File: src/rtl/serial_addsub_pkg.sv
// serial_addsub_pkg: FSM state encodings and default operand width for serial_addsub
package serial_addsub_pkg;
    typedef enum logic [1:0] {
        ST_IDLE = 2'd0,
        ST_RUN  = 2'd1,
        ST_DONE = 2'd2
    } state_t;
    localparam int DEFAULT_WIDTH = 32;
endpackage

File: src/rtl/serial_addsub_full_adder.sv
// full_adder: single-bit full adder slice
//   Ai, Bi, Cini : addend bits and carry in
//   Di, Couti    : sum bit and carry out
module full_adder (
    input  logic Ai,
    input  logic Bi,
    input  logic Cini,
    output logic Di,
    output logic Couti
);
    assign Di    = Ai ^ Bi ^ Cini;
    assign Couti = (Ai & Bi) | (Cini & (Ai ^ Bi));
endmodule

File: src/rtl/serial_addsub.sv
// serial_addsub: bit-serial WIDTH-bit adder/subtractor, one full_adder slice over WIDTH cycles
//   clk, rst     : clock, synchronous active-high reset
//   start        : request, sampled only in IDLE, together with sub/A/B
//   sub          : 0 = A+B, 1 = A-B (computed as A + ~B + 1)
//   A, B         : operands
//   busy         : high in RUN and DONE
//   done         : one-cycle pulse, D/Cout/Ovf valid
//   D, Cout, Ovf : result, carry out of MSB, signed overflow
//   SERIAL_ADDSUB_OVF_EN : when defined, Ovf is computed; otherwise Ovf is tied 0
module serial_addsub
    import serial_addsub_pkg::*;
#(
    parameter int WIDTH = DEFAULT_WIDTH
) (
    input  logic             clk,
    input  logic             rst,
    input  logic             start,
    input  logic             sub,
    input  logic [WIDTH-1:0] A,
    input  logic [WIDTH-1:0] B,
    output logic             busy,
    output logic             done,
    output logic [WIDTH-1:0] D,
    output logic             Cout,
    output logic             Ovf
);
    localparam int CW = $clog2(WIDTH) + 1;

    state_t           state, state_next;
    logic [CW-1:0]    cnt;
    logic [WIDTH-1:0] a_sr, b_sr;
    // Only the upper WIDTH-1 result bits are kept; the final bit joins them on the last edge.
    logic [WIDTH-2:0] d_sr;
    logic             carry, di, co, last;

    full_adder u_fa (
        .Ai   (a_sr[0]),
        .Bi   (b_sr[0]),
        .Cini (carry),
        .Di   (di),
        .Couti(co)
    );

    assign last = cnt == CW'(WIDTH - 1);
    assign busy = state != ST_IDLE;
    assign done = state == ST_DONE;

    always_ff @(posedge clk)
        state <= rst ? ST_IDLE : state_next;

    always_comb begin
        state_next = state;
        state_next = (state == ST_IDLE) ? (start ? ST_RUN : ST_IDLE) :
                     (state == ST_RUN)  ? (last ? ST_DONE : ST_RUN)  : ST_IDLE;
    end

    always_ff @(posedge clk) begin
        if (rst) begin
            a_sr  <= '0;
            b_sr  <= '0;
            d_sr  <= '0;
            carry <= 1'b0;
            cnt   <= '0;
            D     <= '0;
            Cout  <= 1'b0;
        end else if (state == ST_IDLE && start) begin
            a_sr  <= A;
            b_sr  <= sub ? ~B : B;
            carry <= sub;
            cnt   <= '0;
        end else if (state == ST_RUN) begin
            a_sr  <= a_sr >> 1;
            b_sr  <= b_sr >> 1;
            d_sr  <= (WIDTH-1)'({di, d_sr} >> 1);
            carry <= co;
            cnt   <= cnt + CW'(1);
            if (last) begin
                D    <= {di, d_sr};
                Cout <= co;
            end
        end
    end

`ifdef SERIAL_ADDSUB_OVF_EN
    // On the last RUN edge the carry register holds the carry into the MSB slice.
    logic ovf_q;
    always_ff @(posedge clk)
        ovf_q <= rst ? 1'b0 : (state == ST_RUN && last) ? (carry ^ co) : ovf_q;
    assign Ovf = ovf_q;
`else
    assign Ovf = 1'b0;
`endif
endmodule

File: config.mk
export PLATFORM = asap7
export DESIGN_NAME = serial_addsub
export DESIGN_NICKNAME = d
export VERILOG_FILES = /design/src/rtl/serial_addsub_pkg.sv /design/src/rtl/serial_addsub_full_adder.sv /design/src/rtl/serial_addsub.sv
export SDC_FILE = /design/constraint.sdc
export NUM_CORES = 1
export LEC_CHECK = 0
export ABC_CLOCK_PERIOD_IN_PS = 588
export BUFFER_PORTS_ARGS = -buffer_cell BUFx2_ASAP7_75t_R
export CORE_ASPECT_RATIO = 1.25
export CORE_MARGIN = 1
export CORE_UTILIZATION = 64
export CORNER = TC
export CTS_BUF_LIST = BUFx4_ASAP7_75t_R BUFx8_ASAP7_75t_R
export CTS_CLUSTER_SIZE = 25
export DETAILED_ROUTE_END_ITERATION = 7
export GPL_TIMING_DRIVEN = 0
export PLACE_DENSITY = 0.89
export SETUP_SLACK_MARGIN = 5.0
export SYNTH_ARGS = -nofsm -noshare
export SYNTH_HDL_FRONTEND = slang
export SYNTH_SLANG_ARGS = --single-unit
export TNS_END_PERCENT = 30
File: constraint.sdc
# times in ps, capacitances in fF
create_clock -name clk -period 588 [get_ports clk]
set_input_delay 0 -clock clk [delete_from_list [all_inputs] [get_ports clk]]
set_output_delay 0 -clock clk [all_outputs]
set_load 3 [all_outputs]
### Word-level counts from Yosys, hierarchy flattened

Cells that the tools add are included.

* reduce and logical (&&, ||, !) cells: 7
* multipliers: 0
* bitwise logic cells: 7
* eq/ne operators: 3
* $lt $le $gt $ge: 0
* divide/modulo/power cells: 0
* add/sub/neg operators: 1
* shifts and indexed selects: 0
* mux-type cells: 11

Operators by type and width (count)
* 32-bit 2-to-1 mux: 5
* 32-bit NOT: 1
* 6-bit by 1-bit adder with 6-bit output (second input constant): 1
* 6-bit by 5-bit equality test with 1-bit output (second input constant): 1
* 2-bit 2-to-1 mux: 3
* 2-bit nonzero test: 2
* 1-bit 2-to-1 mux: 3
* 3-bit AND reduction: 1
* 1-bit AND: 2
* 2-bit by 1-bit equality test with 1-bit output (second input constant): 1
* 2-bit equality test (second input constant): 1
* 2-bit zero test: 1
* 2-bit AND reduction: 1
* 2-bit OR reduction: 1
* 1-bit bitwise XOR: 2
* 1-bit logical AND: 1
* 1-bit NOT: 1
* 1-bit OR: 1

* bits of input ports: 68
* memories: 0
* output and inout bits: 36
* logic and storage cells: 37
* bits in registers: 137
* RAM bits: 0
* memory bits (read-only): 0
* latch bits: 0

### Longest topological paths before layout

Gate-level depths: netlist (run 1).

* depth after elaboration: 5
* depth in mapped cells: 8
* depth with buffers taken out: 5

### Hierarchy

A second synthesis (run 1) with hierarchy kept.

* cells, all modules: 660
* area total of the unflattened synthesis: 88.311 sq um

Modules (own cells, without submodules)
* serial_addsub: instances 1, seq. area each 39.949 sq um, cells each 657, area an instance 87.961 sq um
* full_adder: instances 1, seq. area each 0.000 sq um, cells each 3, area an instance 0.350 sq um

### Worst setup path after synthesis (run 1)

No wires, ideal clock.

* path kind: register to register
* start: register cnt[0]
* end: register D[4]
* path buffers: 1
* data required time: 567.9 ps
* slack: 335.6 ps
* period minus slack after synthesis: 252.4 ps
* cell stages (with the launch flop): 6
* data arrival time: 232.3 ps
* library setup time: 20.1 ps
* path through: DFFHQNx1 OR5x1 NOR3x2 BUFx2 AO21x1 OA211x2

* word-level cells in the longest chain between the ends: 2

RTL lines
* from (decl): RTL line serial_addsub.sv:30 `logic [CW-1:0] cnt;`
* from (signal assigned): RTL line serial_addsub.sv:76 `cnt <= cnt + CW'(1);`
* 6-bit by 5-bit equality test with 1-bit output: RTL line serial_addsub.sv:44 `assign last = cnt == CW'(WIDTH - 1);`
* 3-bit AND reduction (no line)
* to (signal assigned): RTL line serial_addsub.sv:78 `D <= {di, d_sr};`
* to (decl): RTL line serial_addsub.sv:23 `output logic [WIDTH-1:0] D,`

No other way between the ends.
A chain may end at the register's enable or synchronous reset.

### Final worst setup path (run 1)

* start: register cnt[0]
* end: register D[27]

Same word-level chain as after synthesis.

==> results of run 1 <==
==> critical path: stages, from the launching register on <==
cell      delay, ps
DFFHQNx1         69
OR5x1            64
NOR3x2           33
NAND2x1          32
BUFx2            40
OA211x2          38
==> cells in the mapped netlist (all sizes together) <==
cell,count
OA211,64
DFFHQN,137
OA21,33
TIELO,1
AND3,6
AO32,32
OR3,4
AO222,31
FA,1
NOR2,35
NOR3,1
BUF,60
AO21,64
OR4,3
AOI21,2
OR5,1
INV,136
XNOR2,2
OAI21,2
XOR2,33
AND2,7
NAND2,4
==> cell families after synthesis <==
| kind of cell | synth area share [%] |
|---|---|
| AO/OA/AOI/OAI | 29.48 |
| XOR/XNOR | 6.348 |
| adder cells (fa/ha/maj) | 0.2308 |
| buffers and inverters | 12.30 |
| flip-flops | 45.18 |
| other | 0.04946 |
| AND/OR/NAND/NOR | 6.414 |
==> state kept, by name (all words and copies together) (netlist names) <==
register / flops
Cout: 1
D: 32
a_sr: 32
b_sr: 32
carry: 1
cnt: 6
d_sr: 31
state: 2
==> layout make-up <==
type | count | area (um^2)
buffer | 60 | 4.928
inverter | 136 | 5.949
multi-input combinational | 325 | 37.56
clock inverter | 11 | 0.8602
timing repair buffer | 255 | 18.59
sequential | 137 | 39.95
tie | 1 | 0.04374
clock buffer | 21 | 3.528
tap | 96 | 2.799
fill | 542 | 21.56
==> per-stage QoR <==
stage / area (um^2) / util (%) / worst slack [ps]
2_1_floorplan: 88.43 / - / 335.6
3_3_place_gp: 98.52 / 72.56 / 315.5
3_5_place_dp: 98.52 / 72.56 / 309.8
4_1_cts: 113.4 / 83.53 / 305.2
5_1_grt: 114.2 / 84.12 / 296.3
6_report: 114.2 / 84.12 / 302.5
==> routing by layer <==
metal | vias up | global-route usage, % | routed length, um
M6 | 0 | 0 | 0
M3 | 502 | 29.49 | 1141
M1 | 2804 | - | -
M4 | 94 | 4.173 | 186
M7 | - | 0 | 0
M2 | 3894 | 25.59 | 635
M5 | 0 | 4.182 | 73
==> worst paths after layout <==
| kind | endpoint | cells after the start |
|---|---|---|
| worst max-delay path | D[27]$_SDFFE_PP0P_ | 5 |
| worst min-delay path | a_sr[26]$_SDFFE_PP0P_ | 5 |
| worst max register to register | D[27]$_SDFFE_PP0P_ | 5 |
| worst min register to register | cnt[4]$_SDFFE_PP0P_ | 1 |
==> power groups by stage <==
stage	combinational, uW	sequential, uW	clock, uW
6_report	115	307	231
3_5_place_dp	93.1	316	0
4_1_cts	110	307	229
3_3_place_gp	90.9	316	0
2_1_floorplan	76.5	315	0
5_1_grt	119	307	239
==> metrics.md, run 1 <==
| Metric | Value |
|---|---|
| Status | `complete, no violations` |
| R2R Setup Slk | `between 300 and 400 ps` |
| Clk slew on worst S/H paths | `approximately 18 ps` |
| Internal Power | `about 490 uW` |
| Syn Inst Count | `~660` |
| Clock power share | `between 30% and 40%` |
| Cts hold-fix bufs | `between 100 and 150` |
| Residual DRC count | `0` |
| Clock Path Buffers | `2` |
| DR vias/cell | `roughly 7` |
| Relative slew margins | `79.13%` |
| Final Hold Slack | `around 1.1 ps` |
| Die Width | `12.51 um` |
| Crit-path max FO | `10` |
| Mean Syn Cell Area | `around 0.13 um^2` |
| Synth Register Bits | `137` |
| Ant. Diodes | `0` |
| Sequential area share after synthesis | `a little under half` |
| GRT Total Usage | `roughly an eighth` |
| Post-route ant nets | `0` |
| Die Area | `189.5 um^2` |
| I/O Buffers | `100` |
| Commonest cells after routing, fill and taps aside | `BUFx2 (305), DFFHQNx1 (137), INVx1 (136), OA211x2 (64), AO21x1 (63)` |
| Global route overflow | `0` |
| Critical path class | `reg2reg` |
| Final nets | `~1k` |
| Part of the cycle the worst path needs | `48.55%` |
| DRT Pass-1 Iters | `6` |
| Cell Rows | `48` |
| Area grow syn2layout | `29.15%` |
| Critical Path End Type | `flop` |
| Final hold violations | `0` |
| IO Count | `approximately 100` |
| Syn_nets | `~730` |
| TritonCTS clock tree | `built` |
| Placed Cells | `about 860` |
| Post-CTS Setup Bufs | `0` |
| First-pass GRT wire length | `3.219 mm` |
| Required @ worst endpoint | `658 ps` |
| CTS root buf | `BUFx4` |
| Dominant cells by area after synthesis | `DFFHQNx1 (45%), OA211x2 (8.4%), INVx1 (6.7%)` |
| Ys Warns | `1` |
| Leading area contributor after synthesis | `DFFHQNx1` |
| Via count | `about 7.3k` |
| Pwr dens | `between 5000 and 6000 nW/um^2` |
| Pleak | `0.1061 uW` |
| DIE HEIGHT | `about 15 um` |
| Post-Syn Area | `between 80 and 90 um^2` |
| Final Total Pwr | `652.5 uW` |
| Setup Viol. Count Final | `0` |
| Sequential Power Share | `47.1%` |
| WL/cell | `around 2 um` |
| FMAX | `roughly 3500 MHz` |
| HP Start | `A[26]` |
| RR Startpoint | `cnt[0]$_SDFFE_PP0P_` |
| Max Cap Viol | `0` |
| Initial core utilization | `65.13%` |
| Htree depth | `4` |
| Worst vdd rail ir drop | `3.458 mV` |
| Sw Pwr | `between 150 and 200 uW` |
| RePlAce Congestion | `~0.54` |
| Final Max Slew Viols | `0` |
| Hold Path Class | `in2reg` |
| Final HPWL DP | `about 1.2 mm` |
| Largest net degree at the start of global routing | `17` |
| RSZ-0062 raised after global routing | `no` |
| CTS buffer count | `17` |
| Yosys top cell area share | `45.18%` |
| Fin cells | `1,042` |
| Slew @ Worst Pin | `approximately 67 ps` |
| Worst-Skew Late Latency | `just under 80 ps` |
| Synth cell types | `26` |
| Post-route setup TNS | `0 ps` |
| Switch share | `between 20% and 30%` |
| Initial drt markers | `258` |
| Share of cells above drive strength 1 | `between 50% and 60%` |
| Crit path time final | `285.5 ps` |
| Vias in the first global route | `6,939` |
| Clock Skew | `around 5 ps` |
| # resized after CTS | `0` |
| Commonest non-fill, non-tap cell in the layout | `BUFx2` |
| Critical Path Source | `cnt[0]$_SDFFE_PP0P_` |
| Setup crit start kind | `flop` |
| Routed wire length | `between 2 and 2.5 mm` |
| Core Box Area | `around 140 um^2` |
| Worst path arrival time | `~360 ps` |
| CTS Sinks | `around 140` |
| Logic pwr share | `17.6%` |
Note: power is estimated with default switching activity, not from simulation.
==> run 2: changes to the inputs <==
Settings changed: ABC_AREA set to 1, ABC_CLOCK_PERIOD_IN_PS 588 to 290, CORE_UTILIZATION 64 to 60, PLACE_DENSITY 0.89 to 0.84.
Clock period 588 ps to 290 ps, I/O delays scaled along.
==> run 2 against run 1 <==
Against the previous run:
- clock power increased by 100%
- sequential share of layout area decreased by 5.5 points
- non-clock buffer count increased by 75
- first-iteration DRC count decreased by 51%
- maximum frequency increased by 5.6%
- clock-buffer cell count increased by 4
- cell count increased by 18%
- register-to-register slack got worse by 280 ps
- highest routed layer unchanged
==> metrics.md, run 2 <==
| Metric | Value |
|---|---|
| Status | `complete, no violations (unchanged)` |
| Initial core utilization | `60.68% (was 65.13%)` |
| Hold Path Class | `in2reg (unchanged)` |
| Yosys top cell area share | `38.53% (was 45.18%)` |
| Logic pwr share | `21.3% (was 17.6%)` |
| Part of the cycle the worst path needs | `93.20% (was 48.55%)` |
| Post-route ant nets | `0 (unchanged)` |
| Post-CTS Setup Bufs | `0 (unchanged)` |
| Clock Path Buffers | `2 (unchanged)` |
| Biggest regs | `D: 32 flops, a_sr: 32 flops, b_sr: 32 flops (unchanged)` |
| CTS buffer count | `17 (unchanged)` |
| Internal Power | `1004 uW (was 485.3 uW)` |
| DIE HEIGHT | `16.70 um (was 15.14 um)` |
| DR vias/cell | `6.376 (was 7.000)` |
| DP Area | `114.2 um^2 (was 98.52 um^2)` |
| Final nets | `1,175 (was 1,002)` |
| Area used by multi-input combinational logic | `50.90 um^2 (was 37.56 um^2)` |
| Commonest cells after routing, fill and taps aside | `BUFx2 (357), DFFHQNx1 (137), INVx1 (136), AOI21x1 (99), NAND2x1 (68) (was BUFx2 (305), DFFHQNx1 (137), INVx1 (136), OA211x2 (64), AO21x1 (63))` |
| CTS Sinks | `137 (unchanged)` |
| Post-route setup TNS | `0 ps (unchanged)` |
| R2R Path End | `a_sr[13]$_SDFFE_PP0P_ (was D[27]$_SDFFE_PP0P_)` |
| RR Startpoint | `state[1]$_SDFF_PP0_ (was cnt[0]$_SDFFE_PP0P_)` |
| Synth Register Bits | `137 (unchanged)` |
| Crit path time final | `270.3 ps (was 285.5 ps)` |
| Pwr dens | `10,130 nW/um^2 (was 5714 nW/um^2)` |
| Ys Warns | `1 (unchanged)` |
| Sequential area share after synthesis | `38.53% (was 45.18%)` |
| Post-synth top cells | `DFFHQNx1 (137), INVx1 (136), AOI21x1 (99) (was DFFHQNx1 (137), INVx1 (136), OA211x2 (64))` |
| Design area | `135.3 um^2 (was 114.2 um^2)` |
| Synth cell types | `27 (was 26)` |
| Setup crit start kind | `flop (unchanged)` |
| Final Max Slew Viols | `0 (unchanged)` |
| Area grow syn2layout | `30.53% (was 29.15%)` |
| Worst path arrival time | `337 ps (was 356 ps)` |
| Global route overflow | `0 (unchanged)` |
| Sw Pwr | `367.3 uW (was 167.1 uW)` |
| Die Area | `229.7 um^2 (was 189.5 um^2)` |
| IO Count | `104 (unchanged)` |
| Syn Inst Count | `757 (was 659)` |
| Reg area | `39.95 um^2 (unchanged)` |
| Top FF cell, synth | `DFFHQNx1 (unchanged)` |
| R2R Setup Slk | `20 ps (was 303 ps)` |
| Residual DRC count | `0 (unchanged)` |
| Slew @ Worst Pin | `68.83 ps (was 66.80 ps)` |
| HP Start | `start (was A[26])` |
| Share of cells above drive strength 1 | `47.54% (was 54.97%)` |
| Largest net degree at the start of global routing | `17 (unchanged)` |
| Cell Rows | `54 (was 48)` |
| Via count | `7,823 (was 7,294)` |
| Hold Path Depth | `7 (was 5)` |
| CTS root buf | `BUFx4 (unchanged)` |
| Routed wire length | `2.137 mm (was 2.037 mm)` |
| I/O Buffers | `101 (was 100)` |
| Worst reg2reg path depth | `8 (was 5)` |
| Dominant cells by area after synthesis | `DFFHQNx1 (39%), AOI21x1 (11%), AOI22x1 (9.0%) (was DFFHQNx1 (45%), OA211x2 (8.4%), INVx1 (6.7%))` |
| End of the worst hold path | `cnt[4]$_SDFFE_PP0P_ (was a_sr[26]$_SDFFE_PP0P_)` |
| Setup Viol. Count Final | `0 (unchanged)` |
| Htree depth | `4 (unchanged)` |
| Critical path class | `reg2reg (unchanged)` |
| Ant. Diodes | `0 (unchanged)` |
| # resized after CTS | `0 (unchanged)` |
| DRT Pass-1 Iters | `4 (was 6)` |
| First-pass GRT wire length | `3.401 mm (was 3.219 mm)` |
| Final hold violations | `0 (unchanged)` |
| Final Hold Slack | `3.644 ps (was 1.083 ps)` |
| GRT Total Usage | `11.18% (was 13.15%)` |
| Vias in the first global route | `7,608 (was 6,939)` |
| Worst-Skew Late Latency | `79 ps (was 78 ps)` |
| Pleak | `0.1209 uW (was 0.1061 uW)` |
| FMAX | `3700 MHz (was 3503 MHz)` |
| Final HPWL DP | `1.339 mm (was 1.232 mm)` |
| Core Box Area | `170.8 um^2 (was 135.8 um^2)` |
| Critical Path End Type | `flop (unchanged)` |
| RePlAce Congestion | `0.5382 (was 0.5394)` |
| Async SR Flop Fraction | `0% (unchanged)` |
| Crit-path max FO | `10 (unchanged)` |
| Commonest non-fill, non-tap cell in the layout | `BUFx2 (unchanged)` |
| Max Cap Viol | `0 (unchanged)` |
| Required @ worst endpoint | `356 ps (was 658 ps)` |
| Relative slew margins | `78.49% (was 79.13%)` |
| TritonCTS clock tree | `built (unchanged)` |
| Die Width | `13.76 um (was 12.51 um)` |
| Syn_nets | `826 (was 728)` |
| Most numerous cell in the Yosys netlist | `DFFHQNx1 (unchanged)` |
| Filler cells | `696 (was 542)` |
| Mean Syn Cell Area | `0.1370 um^2 (was 0.1342 um^2)` |
| Leading area contributor after synthesis | `DFFHQNx1 (unchanged)` |
| Worst vdd rail ir drop | `3.486 mV (was 3.458 mV)` |
| RSZ-0062 raised after global routing | `no (unchanged)` |
| Clock Skew | `6.044 ps (was 4.993 ps)` |
| Switch share | `26.78% (was 25.60%)` |
| Clk slew on worst S/H paths | `15 ps (was 18 ps)` |
| Initial drt markers | `127 (was 258)` |
| WL/cell | `1.742 um (was 1.955 um)` |
| Clock power share | `34.5% (was 35.3%)` |
| Sequential Power Share | `44.2% (was 47.1%)` |
| Post-Syn Area | `103.7 um^2 (was 88.43 um^2)` |
run 2: cell types whose count changed after synthesis, sizes merged, moves of 33 or more:
cell   previous run  this run
OA211            64         0
NAND2             4        70
NAND3             0        34
AO21             64         3
OAI21             2        35
AOI22             0        64
AOI21             2        99
run 2: cell families (layout without fill, tap and decap cells):
logic type,after synthesis,after routing,synth area share [%]
other cells,1,1,0.04219
buf+inv,199,561,12.33
xor+xnor,32,32,4.950
simple gates,123,123,13.35
compound gates,264,264,30.60
fa+ha+maj,1,1,0.1969
flops,137,137,38.53
run 2: critical path, stage by stage (launching register included):
cell and delay, ps:
DFFHQNx1 71, INVx2 21, NOR2x2 20, BUFx3 33, BUFx4f 34, AOI22x1 19, BUFx2 24, AOI21x1 11
BUFx2 21
run 2: worst max-delay path by stage:
| stage | start | endpoint |
|---|---|---|
| after floorplan | state[1]$_SDFF_PP0_ | Cout$_SDFFE_PP0P_ |
| after global placement | state[1]$_SDFF_PP0_ | D[20]$_SDFFE_PP0P_ |
| after detailed placement | state[1]$_SDFF_PP0_ | D[17]$_SDFFE_PP0P_ |
| after CTS | state[1]$_SDFF_PP0_ | a_sr[27]$_SDFFE_PP0P_ |
| after global routing | state[1]$_SDFF_PP0_ | a_sr[13]$_SDFFE_PP0P_ |
| final | state[1]$_SDFF_PP0_ | a_sr[13]$_SDFFE_PP0P_ |
run 2: per-layer routing:
layer | track usage, % | up-vias | wire (um)
M3 | 25.11 | 361 | 1192
M7 | 0 | - | 0
M4 | 3.479 | 76 | 143
M1 | - | 3142 | -
M5 | 3.164 | 0 | 65
M6 | 0 | 0 | 0
M2 | 22.30 | 4244 | 736
run 2: timing repair:
action / CTS / global route
hold buffers: 200 / 29
endpoints found under the hold margin: 75 / 17
setup endpoints to repair: 0 / 0
run 2: layout make-up:
type | instances | share of cell area (%)
multi-input cells | 420 | 37.61
flip-flops and latches | 137 | 29.52
repair buffers | 330 | 17.78
plain buffers | 60 | 4.923
inverters | 139 | 4.525
clock buffers | 25 | 2.909
well taps | 108 | 2.327
clock inverters | 7 | 0.3771
tie cells | 1 | 0.03232
run 2: power groups by stage:
stage | sequential [uW] | clock, uW | combinational [uW]
CTS | 606 | 474 | 278
global route | 606 | 491 | 304
finish | 606 | 473 | 292
floorplan | 623 | 0 | 189
global placement | 624 | 0 | 221
detailed placement | 624 | 0 | 225
run 2: stage by stage:
stage          utilization [%]  setup WS [ps]  cells  power (uW)
6_report                 79.21          19.72   1227        1371
5_1_grt                  79.21          10.38   1227        1401
4_1_cts                  77.97          25.08   1198        1359
3_5_place_dp             66.84          54.02    966       848.9
3_3_place_gp             66.84          58.64    966       844.4
2_1_floorplan                -          71.14    757       811.7
==> run 3: changes to the inputs <==
Settings changed: SYNTH_HIERARCHICAL set to 1, SYNTH_MINIMUM_KEEP_SIZE set to 0.
==> run 3 against run 2 <==
Against the previous run:
- core utilization is 1.1 points higher
- critical path depth increased by 1
- register-to-register slack worse by 5 ps
- worst hold slack better by 0.29 ps
- critical endpoint is now a_sr[30]$_SDFFE_PP0P_
==> metrics.md, run 3 <==
| Metric | Value |
|---|---|
| Status | `complete, no violations (unchanged)` |
| RR Startpoint | `state[0]$_SDFF_PP0_ (was state[1]$_SDFF_PP0_)` |
| Critical path class | `reg2reg (unchanged)` |
| Setup Viol. Count Final | `0 (unchanged)` |
| DRT Pass-1 Iters | `4 (unchanged)` |
| Clock Path Buffers | `2 (unchanged)` |
| First-pass GRT wire length | `3.353 mm (was 3.401 mm)` |
| Critical Path End Type | `flop (unchanged)` |
| Fin cells | `1,226 (was 1,227)` |
| Synth Register Bits | `137 (unchanged)` |
| Max Cap Viol | `0 (unchanged)` |
| IO Count | `104 (unchanged)` |
| Die Area | `228.0 um^2 (was 229.7 um^2)` |
| Htree depth | `4 (unchanged)` |
| DIE HEIGHT | `16.64 um (was 16.70 um)` |
| Worst-Skew Late Latency | `77 ps (was 79 ps)` |
| Mean Syn Cell Area | `0.1353 um^2 (was 0.1370 um^2)` |
| RSZ-0062 raised after global routing | `yes (was no)` |
| Yosys top cell area share | `38.85% (was 38.53%)` |
| Ys Warns | `33 (was 1)` |
| Syn Inst Count | `760 (was 757)` |
| Async SR Flop Fraction | `0% (unchanged)` |
| Slew @ Worst Pin | `92.13 ps (was 68.83 ps)` |
| DR vias/cell | `6.251 (was 6.376)` |
| Largest net degree at the start of global routing | `17 (unchanged)` |
| FMAX | `3630 MHz (was 3700 MHz)` |
| Biggest regs | `D: 32 flops, a_sr: 32 flops, b_sr: 32 flops (unchanged)` |
| Part of the cycle the worst path needs | `95.00% (was 93.20%)` |
| Global route overflow | `0 (unchanged)` |
| Pleak | `0.1181 uW (was 0.1209 uW)` |
| CP endpoint | `a_sr[30]$_SDFFE_PP0P_ (was a_sr[13]$_SDFFE_PP0P_)` |
| Top FF cell, synth | `DFFHQNx1 (unchanged)` |
| Core Box Area | `166.9 um^2 (was 170.8 um^2)` |
| CTS Sinks | `137 (unchanged)` |
| Worst vdd rail ir drop | `4.086 mV (was 3.486 mV)` |
| Clk slew on worst S/H paths | `16 ps (was 15 ps)` |
| Hold Path Class | `in2reg (unchanged)` |
| Post-Syn Area | `102.8 um^2 (was 103.7 um^2)` |
| Filler cells | `694 (was 696)` |
| Pwr dens | `9960 nW/um^2 (was 10,130 nW/um^2)` |
| Post-synth top cells | `DFFHQNx1 (137), INVx1 (137), AOI21x1 (99) (was DFFHQNx1 (137), INVx1 (136), AOI21x1 (99))` |
| Crit-path max FO | `10 (unchanged)` |
| DP Area | `113.3 um^2 (was 114.2 um^2)` |
| Worst reg2reg path depth | `9 (was 8)` |
| Residual DRC count | `0 (unchanged)` |
| Final Max Slew Viols | `0 (unchanged)` |
| Ant. Diodes | `0 (unchanged)` |
| I/O Buffers | `101 (unchanged)` |
| Dominant cells by area after synthesis | `DFFHQNx1 (39%), AOI21x1 (11%), AOI22x1 (9.1%) (was DFFHQNx1 (39%), AOI21x1 (11%), AOI22x1 (9.0%))` |
| Vias in the first global route | `7,593 (was 7,608)` |
| Final nets | `1,177 (was 1,175)` |
| Crit path time final | `275.5 ps (was 270.3 ps)` |
| Relative slew margins | `71.21% (was 78.49%)` |
| RePlAce Congestion | `0.5200 (was 0.5382)` |
| Required @ worst endpoint | `355 ps (was 356 ps)` |
| Post-route setup TNS | `0 ps (unchanged)` |
| Worst path arrival time | `340 ps (was 337 ps)` |
| Sequential area share after synthesis | `38.85% (was 38.53%)` |
| Initial core utilization | `61.60% (was 60.68%)` |
| R2R Path End | `a_sr[30]$_SDFFE_PP0P_ (was a_sr[13]$_SDFFE_PP0P_)` |
| Commonest non-fill, non-tap cell in the layout | `BUFx2 (unchanged)` |
| Post-route ant nets | `0 (unchanged)` |
| Share of cells above drive strength 1 | `46.70% (was 47.54%)` |
| Final HPWL DP | `1.311 mm (was 1.339 mm)` |
| Commonest cells after routing, fill and taps aside | `BUFx2 (358), INVx1 (137), DFFHQNx1 (136), AOI21x1 (99), NAND2x1 (71) (was BUFx2 (357), DFFHQNx1 (137), INVx1 (136), AOI21x1 (99), NAND2x1 (68))` |
| Via count | `7,664 (was 7,823)` |
| Reg area | `39.96 um^2 (was 39.95 um^2)` |
| GRT Total Usage | `11.05% (was 11.18%)` |
| Leading area contributor after synthesis | `DFFHQNx1 (unchanged)` |
| Area grow syn2layout | `30.43% (was 30.53%)` |
| Final hold violations | `0 (unchanged)` |
| Util after Layout | `80.35% (was 79.21%)` |
| Synth cell types | `27 (unchanged)` |
| CTS buffer count | `17 (unchanged)` |
| TritonCTS clock tree | `built (unchanged)` |
| CTS root buf | `BUFx4 (unchanged)` |
| Area used by multi-input combinational logic | `50.56 um^2 (was 50.90 um^2)` |
| Routed wire length | `2.063 mm (was 2.137 mm)` |
| R2R Setup Slk | `15 ps (was 20 ps)` |
| Setup crit start kind | `flop (unchanged)` |
| Cell Rows | `53 (was 54)` |
| Placed Cells | `967 (was 966)` |
| Clock Skew | `4.552 ps (was 6.044 ps)` |
| Initial drt markers | `103 (was 127)` |
| Critical Path Source | `state[0]$_SDFF_PP0_ (was state[1]$_SDFF_PP0_)` |
| Die Width | `13.71 um (was 13.76 um)` |
| Design area | `134.1 um^2 (was 135.3 um^2)` |
| Syn_nets | `829 (was 826)` |
| WL/cell | `1.683 um (was 1.742 um)` |
==> run 3: timing repair <==
action                                  in CTS  in global routing
endpoints found under the hold margin       72                 27
endpoints found under the setup margin       0                  3
setup buffers                                0                  1
hold buffers                               200                 27
gates resized for setup                      0                  2
==> run 3: critical path, stage by stage, from the launching register on <==
cell and delay, ps:
DFFHQNx1 65, BUFx6f 25, NAND2x2 10, NOR2x1 24, BUFx4f 37, BUFx6f 29
AOI22x1 11, BUFx2 24, AOI21x1 11, BUFx2 21
==> run 3: cell families (layout without fill, tap and decap cells) <==
family	after synthesis	count (layout)	synth area share, %
XOR/XNOR	32	32	4.991
AO/OA/AOI/OAI	263	263	30.76
flip-flops	137	137	38.85
adder cells (fa/ha/maj)	1	1	0.1985
buffers and inverters	200	560	11.93
other	1	1	0.04254
AND/OR/NAND/NOR	126	126	13.23
==> run 3: final cells by class <==
type,count,share of cell area [%]
multi-input cells,422,37.70
flip-flops and latches,137,29.80
repair buffers,329,17.94
inverters,141,4.675
plain buffers,59,4.479
clock buffers,19,2.370
well taps,106,2.305
clock inverters,12,0.6958
tie cells,1,0.03262
==> run 3: how the worst min path moves through the flow <==
stage          startpoint               endpoint  slack (ps)  cells past startpoint
3_5_place_dp         A[4]   a_sr[4]$_SDFFE_PP0P_          25                      3
3_3_place_gp        A[25]  a_sr[25]$_SDFFE_PP0P_          25                      3
5_1_grt              B[1]   b_sr[1]$_SDFFE_PP0P_         0.6                      6
6_report             B[1]   b_sr[1]$_SDFFE_PP0P_           4                      6
2_1_floorplan        A[0]   a_sr[0]$_SDFFE_PP0P_           6                      2
4_1_cts              A[4]   a_sr[4]$_SDFFE_PP0P_         -10                      6
==> run 3: per-stage QoR <==
| stage | hold WS, ps | total power, uW | setup WS [ps] |
|---|---|---|---|
| after CTS | -10.34 | 1325 | 7.527 |
| final | 3.930 | 1336 | 14.50 |
| after detailed placement | 25.17 | 843.1 | 38.70 |
| after floorplan | 6.334 | 806.1 | 60.94 |
| after global routing | 0.5869 | 1367 | 4.214 |
| after global placement | 24.61 | 839.4 | 39.58 |
==> run 3: power by group <==
group	switching (uW)	total [uW]	internal (uW)	leakage, uW
Combinational	149	286	138	0.0822
Sequential	8.47	605	596	0.0305
Clock	219	444	225	0.00532
Total	376	1340	959	0.118
==> run 3: per-layer routing <==
metal	global-route usage [%]	routed length [um]	up-vias	share of wire [%]
M1	-	-	3148	-
M2	21.78	724	4091	35
M3	24.98	1122	346	54
M4	2.534	131	79	6.3
M5	4.103	84	0	4.1
M6	0	0	0	0
M7	0	0	-	0
